### src/rtl/parking_gate_fsm.sv
// Direction-decoding FSM for the car gate: turns the debounced outer/inner
// light-barrier bits into entry/exit pulses and tracks a saturating occupancy.
module parking_gate_fsm #(
  parameter int CAPACITY = 15,
  parameter int CNT_W    = $clog2(CAPACITY + 1)
) (
  input  logic             clk,
  input  logic             rst,
  input  logic             sensor_a,
  input  logic             sensor_b,
  output logic             car_in,
  output logic             car_out,
  output logic             err,
  output logic [CNT_W-1:0] count,
  output logic             full,
  output logic             empty
);

  typedef enum logic [2:0] {
    IDLE,
    IN_A,
    IN_AB,
    IN_B,
    OUT_B,
    OUT_AB,
    OUT_A,
    WAIT_CLEAR
  } state_t;

  localparam logic [CNT_W-1:0] CAP = CNT_W'(CAPACITY);

  state_t           state, state_nxt;
  logic [1:0]       ab;
  logic             entry_evt, exit_evt, seq_err;
  logic             car_in_nxt, car_out_nxt, err_nxt;
  logic [CNT_W-1:0] count_nxt;

  assign ab = {sensor_a, sensor_b};

  always_ff @(posedge clk) begin
    if (rst) begin
      state   <= IDLE;
      count   <= '0;
      car_in  <= 1'b0;
      car_out <= 1'b0;
      err     <= 1'b0;
    end else begin
      state   <= state_nxt;
      count   <= count_nxt;
      car_in  <= car_in_nxt;
      car_out <= car_out_nxt;
      err     <= err_nxt;
    end
  end

  // Sequence tracking: any jump that skips a step is illegal and parks the
  // FSM in WAIT_CLEAR until both beams are clear again.
  always_comb begin
    state_nxt = state;
    entry_evt = 1'b0;
    exit_evt  = 1'b0;
    seq_err   = 1'b0;
    case (state)
      IDLE: begin
        case (ab)
          2'b10:   state_nxt = IN_A;
          2'b01:   state_nxt = OUT_B;
          2'b11: begin state_nxt = WAIT_CLEAR; seq_err = 1'b1; end
          default: state_nxt = IDLE;
        endcase
      end
      IN_A: begin
        case (ab)
          2'b10:   state_nxt = IN_A;
          2'b11:   state_nxt = IN_AB;
          2'b00:   state_nxt = IDLE;
          default: begin state_nxt = WAIT_CLEAR; seq_err = 1'b1; end
        endcase
      end
      IN_AB: begin
        case (ab)
          2'b11:   state_nxt = IN_AB;
          2'b01:   state_nxt = IN_B;
          2'b10:   state_nxt = IN_A;
          default: begin state_nxt = WAIT_CLEAR; seq_err = 1'b1; end
        endcase
      end
      IN_B: begin
        case (ab)
          2'b01:   state_nxt = IN_B;
          2'b00: begin state_nxt = IDLE; entry_evt = 1'b1; end
          2'b11:   state_nxt = IN_AB;
          default: begin state_nxt = WAIT_CLEAR; seq_err = 1'b1; end
        endcase
      end
      OUT_B: begin
        case (ab)
          2'b01:   state_nxt = OUT_B;
          2'b11:   state_nxt = OUT_AB;
          2'b00:   state_nxt = IDLE;
          default: begin state_nxt = WAIT_CLEAR; seq_err = 1'b1; end
        endcase
      end
      OUT_AB: begin
        case (ab)
          2'b11:   state_nxt = OUT_AB;
          2'b10:   state_nxt = OUT_A;
          2'b01:   state_nxt = OUT_B;
          default: begin state_nxt = WAIT_CLEAR; seq_err = 1'b1; end
        endcase
      end
      OUT_A: begin
        case (ab)
          2'b10:   state_nxt = OUT_A;
          2'b00: begin state_nxt = IDLE; exit_evt = 1'b1; end
          2'b11:   state_nxt = OUT_AB;
          default: begin state_nxt = WAIT_CLEAR; seq_err = 1'b1; end
        endcase
      end
      WAIT_CLEAR: begin
        if (ab == 2'b00) state_nxt = IDLE;
      end
      default: state_nxt = IDLE;
    endcase
  end

  // Occupancy saturates; a blocked increment/decrement still pulses the event
  // but raises err instead of wrapping.
  always_comb begin
    car_in_nxt  = entry_evt;
    car_out_nxt = exit_evt;
    err_nxt     = seq_err;
    count_nxt   = count;
    if (entry_evt) begin
      if (count < CAP) count_nxt = count + CNT_W'(1);
      else             err_nxt   = 1'b1;
    end else if (exit_evt) begin
      if (count != '0) count_nxt = count - CNT_W'(1);
      else             err_nxt   = 1'b1;
    end
  end

  assign full  = (count == CAP);
  assign empty = (count == '0);

endmodule
### config.mk
export PLATFORM = ihp-sg13g2
export DESIGN_NAME = parking_gate_fsm
export DESIGN_NICKNAME = d
export VERILOG_FILES = /design/src/rtl/parking_gate_fsm.sv
export SDC_FILE = /design/constraint.sdc
export NUM_CORES = 1
export LEC_CHECK = 0
export ABC_AREA = 0
export BUFFER_PORTS_ARGS = -buffer_cell sg13g2_buf_4
export CELL_PAD_IN_SITES_DETAIL_PLACEMENT = 1
export CELL_PAD_IN_SITES_GLOBAL_PLACEMENT = 1
export CORE_AREA = 22 22 85 88
export CTS_CLUSTER_SIZE = 8
export DETAILED_ROUTE_END_ITERATION = 10
export DIE_AREA = 0 0 107 110
export HOLD_SLACK_MARGIN = 0.08
export PLACE_DENSITY_LB_ADDON = 0.1
export SLEW_MARGIN = 30
export SYNTH_ARGS = -nofsm -noshare
export SYNTH_HDL_FRONTEND = slang
export SYNTH_SLANG_ARGS = --single-unit
### constraint.sdc
create_clock -name clk -period 2.6 [get_ports clk]
set_input_delay 0.39 -clock clk [delete_from_list [all_inputs] [get_ports clk]]
set_output_delay 0.39 -clock clk [all_outputs]
set_load 0.02 [all_outputs]
# Word level (Yosys, flattened, before mapping)
# Cells that the tools add are included.
[word_totals]
regBits = 10
in_bits = 4
output_inout_bits = 9
wordCells = 59
[classes]
addsub = 2
order_cmp = 1
n_eq_ne = 13
mux = 25
reduce_logical = 13
[op_table]
columns = ["op", "n"]
rows = [
  ["one-hot mux 3 bit (3 select lines)", 6],
  ["one-hot mux 3 bit (8 select lines)", 1],
  ["2-to-1 mux 4 bit", 4],
  ["equality test 3 bit, second input constant", 4],
  ["2-to-1 mux 1 bit", 11],
  ["OR reduction 3 bit", 3],
  ["equality test 3 x 2 -> 1 bit, second input constant", 2],
  ["one-hot mux 2 bit (3 select lines)", 1],
  ["OR reduction 2 bit", 3],
  ["adder 4 x 1 -> 4 bit, second input constant", 1],
  ["equality test 2 bit, second input constant", 2],
  ["equality test 4 bit, second input constant", 1],
  ["zero test 4 bit", 1],
  ["< comparator 4 bit, second input constant", 1],
  ["one-hot mux 1 bit (4 select lines)", 1],
  ["nonzero test 2 bit", 2],
  ["nonzero test 4 bit", 1],
  ["subtractor 4 x 1 -> 4 bit, second input constant", 1],
  ["equality test 3 x 1 -> 1 bit, second input constant", 1],
  ["zero test 3 bit", 1],
  ["2-to-1 mux 3 bit", 1],
  ["AND reduction 3 bit", 1],
  ["equality test 2 x 1 -> 1 bit, second input constant", 1],
  ["zero test 2 bit", 1],
  ["2 further kinds", 2],
]

# Logic depth before layout (Yosys ltp)
# Gate-level depths: netlist of run 1.
[logic_depth]
ltp_word = 7
mapped_depth = 6
mapped_depth_nobuf = 5

# Least setup slack after synthesis of run 1
# OpenSTA, ideal clock, no wires.
[synth_timing]
path_kind = "register to register"
from = "register count[0]"
to = "register count[1]"
setup_ns = 0.126
arrival_ns = 1.078
required_time_ns = 2.474
path_slack_ns = 1.396
stages_incl_launch_ff = 6
path_buffers = 0
period_less_slack_ns = 1.204
path_cell_list = "dfrbpq_1 nor4_2 nor3_1 o21ai_1 or3_1 a21oi_1"
[synth_via]
elab_chain_len = 4
word_cells_on_any_way = 11
classes_between = "add/sub: 2; order compare: 1; eq/ne: 1; mux: 4; reduce/logical: 3"
[synth_lines]
columns = ["element", "line_no", "source"]
rows = [
  ["start: declaration", "14", "output logic [CNT_W-1:0] count,"],
  ["start signal: assignment", "49", "count <= count_nxt;"],
  ["subtractor 4 x 1 -> 4 bit", "138", "if (count != '0) count_nxt = count - CNT_W'(1);"],
  ["2-to-1 mux 4 bit", "138", ""],
  ["2-to-1 mux 4 bit", "137", "end else if (exit_evt) begin"],
  ["2-to-1 mux 4 bit", "134", "if (entry_evt) begin"],
]
# Parallel ways exist; a longest one is shown, timed or not. The select of a mux whose other input is x is not followed.
# A chain may end at the register's enable or synchronous reset.

# Final worst setup path of run 1
[layout_timing]
from = "register count[0]"
to = "output port empty"
[layout_via]
elab_chain_len = 1
[layout_lines]
columns = ["element", "line_no", "source"]
rows = [
  ["zero test 4 bit", "144", "assign empty = (count == '0);"],
  ["end: declaration", "16", "output logic empty"],
]
# No other way between the ends.

==> reports/results.ini, run 1 <==
[sta]
rsz0062_at_grt = no
tightest_slew_ps = 340.8
fin_crit_ps = 1257
setup_ws_ps = 1343
finalClockSkew_ps = 7.443
max_freq_mhz = 795.4
setup_violations = 0
drv_fanout = 0
tns_ps = 0
finalHoldViolCount = 0
fin_crit_sh = 0.4836
slew_headroom = 0.8641
maxSlewViolCount = 0

[synthesis]
synth-seq-cells = 10
synth_area_per_cell_um2 = 14.18
yosysTopAreaCell = dfrbpq_1
synth_top_area_frac = 0.3755
synth_warnings = 1
synthCells = 92
ys_seq_area_frac = 0.3755
syn_area_um2 = 1305
synth_area_leaders = dfrbpq_1, o21ai_1, a21oi_1
yosys-top-cells-count = o21ai_1, dfrbpq_1, a21oi_1
synth_cell_types = 28
synth_most_common_cell = o21ai_1
synth_flop_cell = dfrbpq_1

[routing]
wl_per_cell_um = 22.57
drc = 0
vias_per_cell = 5.957
via_count = 691
drtAntennaViolNets = 0
first_pass_iters = 5
routed_wl_um = 2618
drtIter0Drc = 50

[clock_tree]
cts_tree = built
htree_levels = 1
cts_resized = 0
clk_latency_ps = 160
clockBufferDepth = 2
clk_pin_slew_ps = 60
hold_buffers = 0
cts-root-buf = buf_2
cts_buffers = 3
cts_setup_buffers = 0
cts_sinks = 10

[critical_path]
r2r-start = count[0]
crit_required_ps = 2210
cp.arrival_ps = 870
crit_chain = nor4_2 -> buf_4
r2r_slack_ps = 1350
max_stage_delay_ps = 270
rr_endpoint = count[1]
crit_fanout = 8
r2r_cells = 5
cp_num_buf_inv = 1
worst-setup-path-type = flop to primary output
cpLargestDelayFamily = flip-flops
slowest_stage = dfrbpq_1
worstSetupPathDepth = 2
worstSetupStartpointType = flop
end_kind = primary output

[floorplanning]
io_pins = 13
start_util = 0.3229
core_um2 = 4041
die_y_um = 110
die_area_um2 = 11770
rows = 17
n_tap_cell = 0
die_w_um = 107

[placement]
place_area_um2 = 1528
port_buffers = 12
place.gp.congestion = 0.4631
place_hpwl_um = 2070
pre_cts_ws_ps = 1261

[run]
drv_cap = 0

[global_routing]
grt_util_metal2 = 0.08660
use_metal3 = 0.05350
gr-usage-all-layers = 0.03415
grt_pass1_vias = 717
grt_pass1_wl_um = 4377
grt_max_degree = 9
grt.overflow.total = 0
busiest_layer = Metal2
use_metal4 = 0
antenna_found_initial = 0

[pwr]
p_per_area_nw_per_um2 = 235.2
peakVddDrop_mv = 1.025
leakagePower_nw = 149.0

[layout]
final_util = 0.3848
syn_to_final_growth_pct = 19.19
fillers = 307
diodes = 0
design_area_um2 = 1555
fin_nets = 122
drive_gt1_frac = 0.1724

[min_path]
whs_path_depth = 2
min_path_type = flop to flop
min_to = car_out
min_from = state[2]

[run_status]
outcome = completed

cells in the final DEF, fill, tap and decap left out, types with 4 or more instances in the layout:
cell type / Yosys / final
buf_4: 0 / 12
tiehi: 1 / 10
nor2_1: 6 / 6
inv_1: 4 / 4
nand2_1: 5 / 5
o21ai_1: 12 / 12
dfrbpq_1: 10 / 10
nor2b_1: 6 / 6
a21oi_1: 7 / 7
nand3_1: 4 / 4
nor3_1: 6 / 6
buf_1: 5 / 6
per-stage QoR:
stage	std cells	power [mW]	hold WS, ps
after floorplan	101	0.2937	336.7
after global placement	113	0.3143	322.5
after detailed placement	113	0.3141	328.1
after CTS	116	0.3687	343.7
after global routing	116	0.3852	367.8
final	116	0.3658	334.3
layout make-up:
type	instances	area, um2	area share
clock buffer	3	27.22	0.01750
multi-input combinational	71	725.8	0.4667
sequential	10	489.9	0.3151
tie	10	72.58	0.04667
timing repair buffer	18	217.7	0.1400
inverter	4	21.77	0.01400
sequential cells by signal, indices dropped and copies added (netlist names):
register and cells:
state 3, count 4, err 1, car_out 1, car_in 1
how the worst max path moves through the flow:
stage                to  startpoint
4_1_cts           empty    count[0]
6_report          empty    count[0]
3_5_place_dp   count[2]    sensor_a
3_3_place_gp   count[3]    sensor_a
5_1_grt        count[1]    state[2]
2_1_floorplan  count[1]    count[0]
tightest hold or removal path: cells and delay by family, from the launching register on:
family	cells	cell delay (ps)
DFF	1	210
and+or+nand+nor	2	90
layer usage:
| layer | wire (um) | share of wire |
|---|---|---|
| Metal2 | 1440 | 0.55 |
| Metal5 | 0 | 0 |
| Metal4 | 26 | 0.0099 |
| Metal3 | 1150 | 0.44 |
where the power goes:
part	switching, mW	total (mW)	internal, mW
Sequential	0.00907	0.231	0.222
Combinational	0.0464	0.0800	0.0336
Clock	0.0315	0.0546	0.0230
Total	0.0870	0.366	0.279
cells by family after synthesis:
kind of cell | synth area share
buffers and inverters | 0.06259
xor gates and xnor gates | 0.03338
AOI/OAI and AO/OA | 0.2016
and+or+nand+nor | 0.2935
DFF | 0.3755
other | 0.005564
muxes | 0.02782
Power figures use the tool's default switching activity.
==> run 2: changes to the inputs <==
==> constraint.sdc (replaced) <==
create_clock -name clk -period 1.01 [get_ports clk]
set_input_delay 0.1515 -clock clk [delete_from_list [all_inputs] [get_ports clk]]
set_output_delay 0.1515 -clock clk [all_outputs]
set_load 0.02 [all_outputs]
==> run 2 against run 1 <==
- non-clock buffer count increased by 21
- count of clock-buffer cells in the layout increased by 1
- via count increased by 6.4%
- critical endpoint is now count[3]
- global-route usage increased by 0.37 points
- sequential cell count unchanged
- wire length increased by 17%
- sequential power increased to 2.5 times the previous value
- clock skew increased by 2.2 ps
- largest cell class unchanged
- cell count increased by 19%
- critical path type is now flop to flop
==> reports/results.ini, run 2 (synthesis results as in run 1) <==
[placement]
port_buffers = 12
place_hpwl_um = 2441
place.gp.congestion = 0.4820
place_area_um2 = 1666
post-place-cells = 129
pre_cts_ws_ps = 9.997

[clock_tree]
cts-root-buf = buf_2
clk_latency_ps = 170
hold_buffers = 0
htree_levels = 1
clk_pin_slew_ps = 70
cts_buffers = 3
cts_tree = built
clockBufferDepth = 2
cts_sinks = 10

[routing]
drtAntennaViolNets = 0
wl_metal2_um = 1662
wl_metal4_um = 2
drc = 0
wl_per_cell_um = 22.10
wl_metal3_um = 1385
via_count = 735
routed_wl_um = 3050
first_pass_iters = 4
drtIter0Drc = 26
vias_per_cell = 5.326

[critical_path]
slowest_stage = dfrbpq_2
worst-setup-path-type = flop to flop
cp.arrival_ps = 1040
crit_fanout = 5
crit_required_ps = 1050
max_stage_delay_ps = 220
r2r_slack_ps = 7
worstSetupStartpointType = flop
cpLargestDelayFamily = simple AND/OR/NAND/NOR gates
crit_chain = buf_2 -> or2_2 -> or2_1 -> mux2_1 -> or3_1 -> a21oi_1
cp_num_buf_inv = 1
end_kind = flop

[sta]
setup_ws_ps = 6.858
fin_crit_sh = 0.9932
finalClockSkew_ps = 9.632
tightest_slew_ps = 191.5
slew_headroom = 0.9236
rsz0062_at_grt = yes
maxSlewViolCount = 0
setup_violations = 0
max_freq_mhz = 996.9
tns_ps = 0
drv_fanout = 0
finalHoldViolCount = 0
fin_crit_ps = 1003

[layout]
largest-register = count
final_common_cell = buf_1
fin_nets = 143
fillers = 316
layout_common_cells = buf_1, buf_4, o21ai_1, tiehi, buf_2
largest_reg_flops = 4
final_cells = 138
syn_to_final_growth_pct = 37.55
drive_gt1_frac = 0.2826
diodes = 0
top_regs = count (4), state (3)
design_area_um2 = 1794

[floorplanning]
io_pins = 13
die_w_um = 107
die_area_um2 = 11770
start_util = 0.3229
die_y_um = 110
rows = 17
core_um2 = 4041
n_tap_cell = 0

[run_status]
outcome = completed

[global_routing]
grt_pass1_vias = 774
grt_util_metal2 = 0.09028
grt_max_degree = 9
antenna_found_initial = 0
use_metal3 = 0.06369
busiest_layer = Metal2
grt_pass1_wl_um = 4932
gr-usage-all-layers = 0.03783
use_metal4 = 0
grt.overflow.total = 0

[min_path]
min_path_type = input pin to flop

[pwr]
p_per_area_nw_per_um2 = 571.3
peakVddDrop_mv = 3.103
leakagePower_nw = 132.5
finalPower_mw = 1.025

[run]
drv_cap = 0

run 2: worst paths after layout:
check,endpoint,cells past startpoint,startpoint
hold / removal,state[0],2,rst
setup reg to reg,count[3],6,count[0]
setup / recovery,count[3],6,count[0]
hold reg to reg,car_out,2,state[1]
run 2: area by class of cell:
cell class | count | area, um2 | share of cell area
multi-input cells | 71 | 754.8 | 0.4206
flip-flops and latches | 10 | 499.0 | 0.2781
repair buffers | 39 | 411.9 | 0.2295
tie cells | 10 | 72.58 | 0.04044
clock buffers | 4 | 34.47 | 0.01921
inverters | 4 | 21.77 | 0.01213
run 2: what timing repair did:
item,CTS,global route
endpoints found under the setup margin,0,9
setup buffers,0,5
resized for setup,0,12
run 2: metrics by stage:
| step | hold slack, ps | utilization |
|---|---|---|
| floorplan | 302.8 | - |
| global route | 116.7 | 0.4441 |
| finish | 120.9 | 0.4441 |
| detailed placement | 307.6 | 0.4122 |
| global placement | 307.0 | 0.4122 |
| CTS | 117.7 | 0.4207 |
run 2: worst register-to-register path: stages, from the launching register on:
cell,delay (ps)
dfrbpq_2,220
buf_2,100
or2_2,140
or2_1,100
mux2_1,120
or3_1,150
a21oi_1,60
run 2: power by group:
part,internal [mW],switching (mW)
sequential,0.573,0.0140
combinational,0.126,0.148
clock,0.0704,0.0930
total,0.770,0.255
run 2: per-layer routing:
layer,up-vias,share of wire
Metal1,414,-
Metal2,319,0.54
Metal3,2,0.45
Metal4,0,0.00066
Metal5,-,0
==> run 3: changes to the inputs <==
--- a/config.mk
+++ b/config.mk
@@ -6,7 +6,7 @@
 export NUM_CORES = 1
 export LEC_CHECK = 0
 export ABC_AREA = 0
-export BUFFER_PORTS_ARGS = -buffer_cell sg13g2_buf_4
+export BUFFER_PORTS_ARGS = -buffer_cell sg13g2_buf_2
 export CELL_PAD_IN_SITES_DETAIL_PLACEMENT = 1
 export CELL_PAD_IN_SITES_GLOBAL_PLACEMENT = 1
 export CORE_AREA = 22 22 85 88
==> run 3 against run 2 <==
- setup slack improved by 3.9 ps
- total power fell by 3.0%
- sequential share of layout area rose by 0.80 points
- fmax rose by 0.39%
- clock power fell by 4%
- register-to-register slack barely moved
- combinational power fell by 7.6%
- critical endpoint unchanged
==> reports/results.ini, run 3 (synthesis results as in run 1) <==
[routing]
wl_per_cell_um = 22.15
via_count = 778
first_pass_iters = 4
drtIter0Drc = 34
drc = 0
drtAntennaViolNets = 0
vias_per_cell = 5.479
routed_wl_um = 3145

[global_routing]
gr-usage-all-layers = 0.03891
grt_max_degree = 9
grt.overflow.total = 0
antenna_found_initial = 0
grt_pass1_vias = 867
grt_pass1_wl_um = 5248

[clock_tree]
cts_tree = built
clk_pin_slew_ps = 60
htree_levels = 1
clockBufferDepth = 2
cts_buffers = 3
cts-root-buf = buf_2
clk_latency_ps = 160
cts_sinks = 10

[layout]
fillers = 319
syn_to_final_growth_pct = 33.24
layout_common_cells = buf_2, buf_1, o21ai_1, tiehi
final-seq-area_um2 = 497.1
largest-register = count
top_regs = count (4), state (3)
final_util = 0.4302
diodes = 0
final_cells = 142
multi_input_area_um2 = 756.6
fin_nets = 147
largest_reg_flops = 4
drive_gt1_frac = 0.2676
design_area_um2 = 1738

[floorplanning]
die_area_um2 = 11770
start_util = 0.3229
die_w_um = 107
core_um2 = 4041
io_pins = 13
die_y_um = 110
n_tap_cell = 0
rows = 17

[pwr]
leakagePower_nw = 136.0
peakVddDrop_mv = 2.989
p_per_area_nw_per_um2 = 572.3

[critical_path]
worstSetupStartpointType = flop
end_kind = flop
max_stage_delay_ps = 200
crit_chain = nor2b_2 -> nand3_1 -> buf_2 -> mux2_1 -> or3_1 -> a21oi_1
crit_fanout = 4
slowest_stage = dfrbpq_1
cp.arrival_ps = 1030
crit_required_ps = 1050
worst-setup-path-type = flop to flop
cp_num_buf_inv = 1
cpLargestDelayFamily = simple AND/OR/NAND/NOR gates

[placement]
place_area_um2 = 1606
place.gp.congestion = 0.4820
port_buffers = 12
post-place-cells = 130
place_hpwl_um = 2481

[sta]
drv_fanout = 0
rsz0062_at_grt = yes
fin_crit_sh = 0.9894
setup_violations = 0
maxSlewViolCount = 0
tns_ps = 0
timing.hold.ws_ps = 152.2
slew_headroom = 0.9311
tightest_slew_ps = 172.9
max_freq_mhz = 1001
finalClockSkew_ps = 2.406
finalHoldViolCount = 0
fin_crit_ps = 999.3

[min_path]
min_path_type = input pin to flop

[run]
drv_cap = 0

[run_status]
outcome = completed

==> run 3: stage by stage <==
stage	total power, mW	setup slack [ps]
final	0.9947	10.73
after global routing	1.049	-63.25
after CTS	0.9906	2.189
after detailed placement	0.8327	-14.90
after global placement	0.8299	-4.326
after floorplan	0.7573	-127.8
==> run 3: layout make-up <==
type | instances | share of cell area
multi-input combinational | 71 | 0.4353
sequential | 10 | 0.2860
clock buffer | 4 | 0.01983
tie | 10 | 0.04175
timing repair buffer | 43 | 0.2046
inverter | 4 | 0.01253
==> run 3: layer usage <==
layer	track usage	wire, um	up-vias
Metal1	-	-	423
Metal3	0.06369	1377	2
Metal5	0	0	-
Metal4	0	4	0
Metal2	0.09518	1764	353
==> run 3: worst paths after layout <==
check / slack [ps] / from / endpoint / cells past startpoint
max: 10 / state[0] / count[3] / 6
max reg2reg: 10 / state[0] / count[3] / 6
min: 150 / rst / state[0] / 2
min reg2reg: 440 / count[3] / count[3] / 3
==> run 3: repair_timing <==
| item | CTS | global route |
|---|---|---|
| resized for setup | 0 | 8 |
| setup endpoints to repair | 4 | 9 |
| setup buffers | 6 | 2 |
| cloned | 0 | 0 |
| pin swaps | 2 | 3 |
| hold buffers | 0 | 0 |
==> run 3: power by group <==
group          switching, mW  total [mW]  internal [mW]
Sequential            0.0117       0.584          0.572
Clock                 0.0863       0.157         0.0703
Combinational          0.146       0.254          0.108
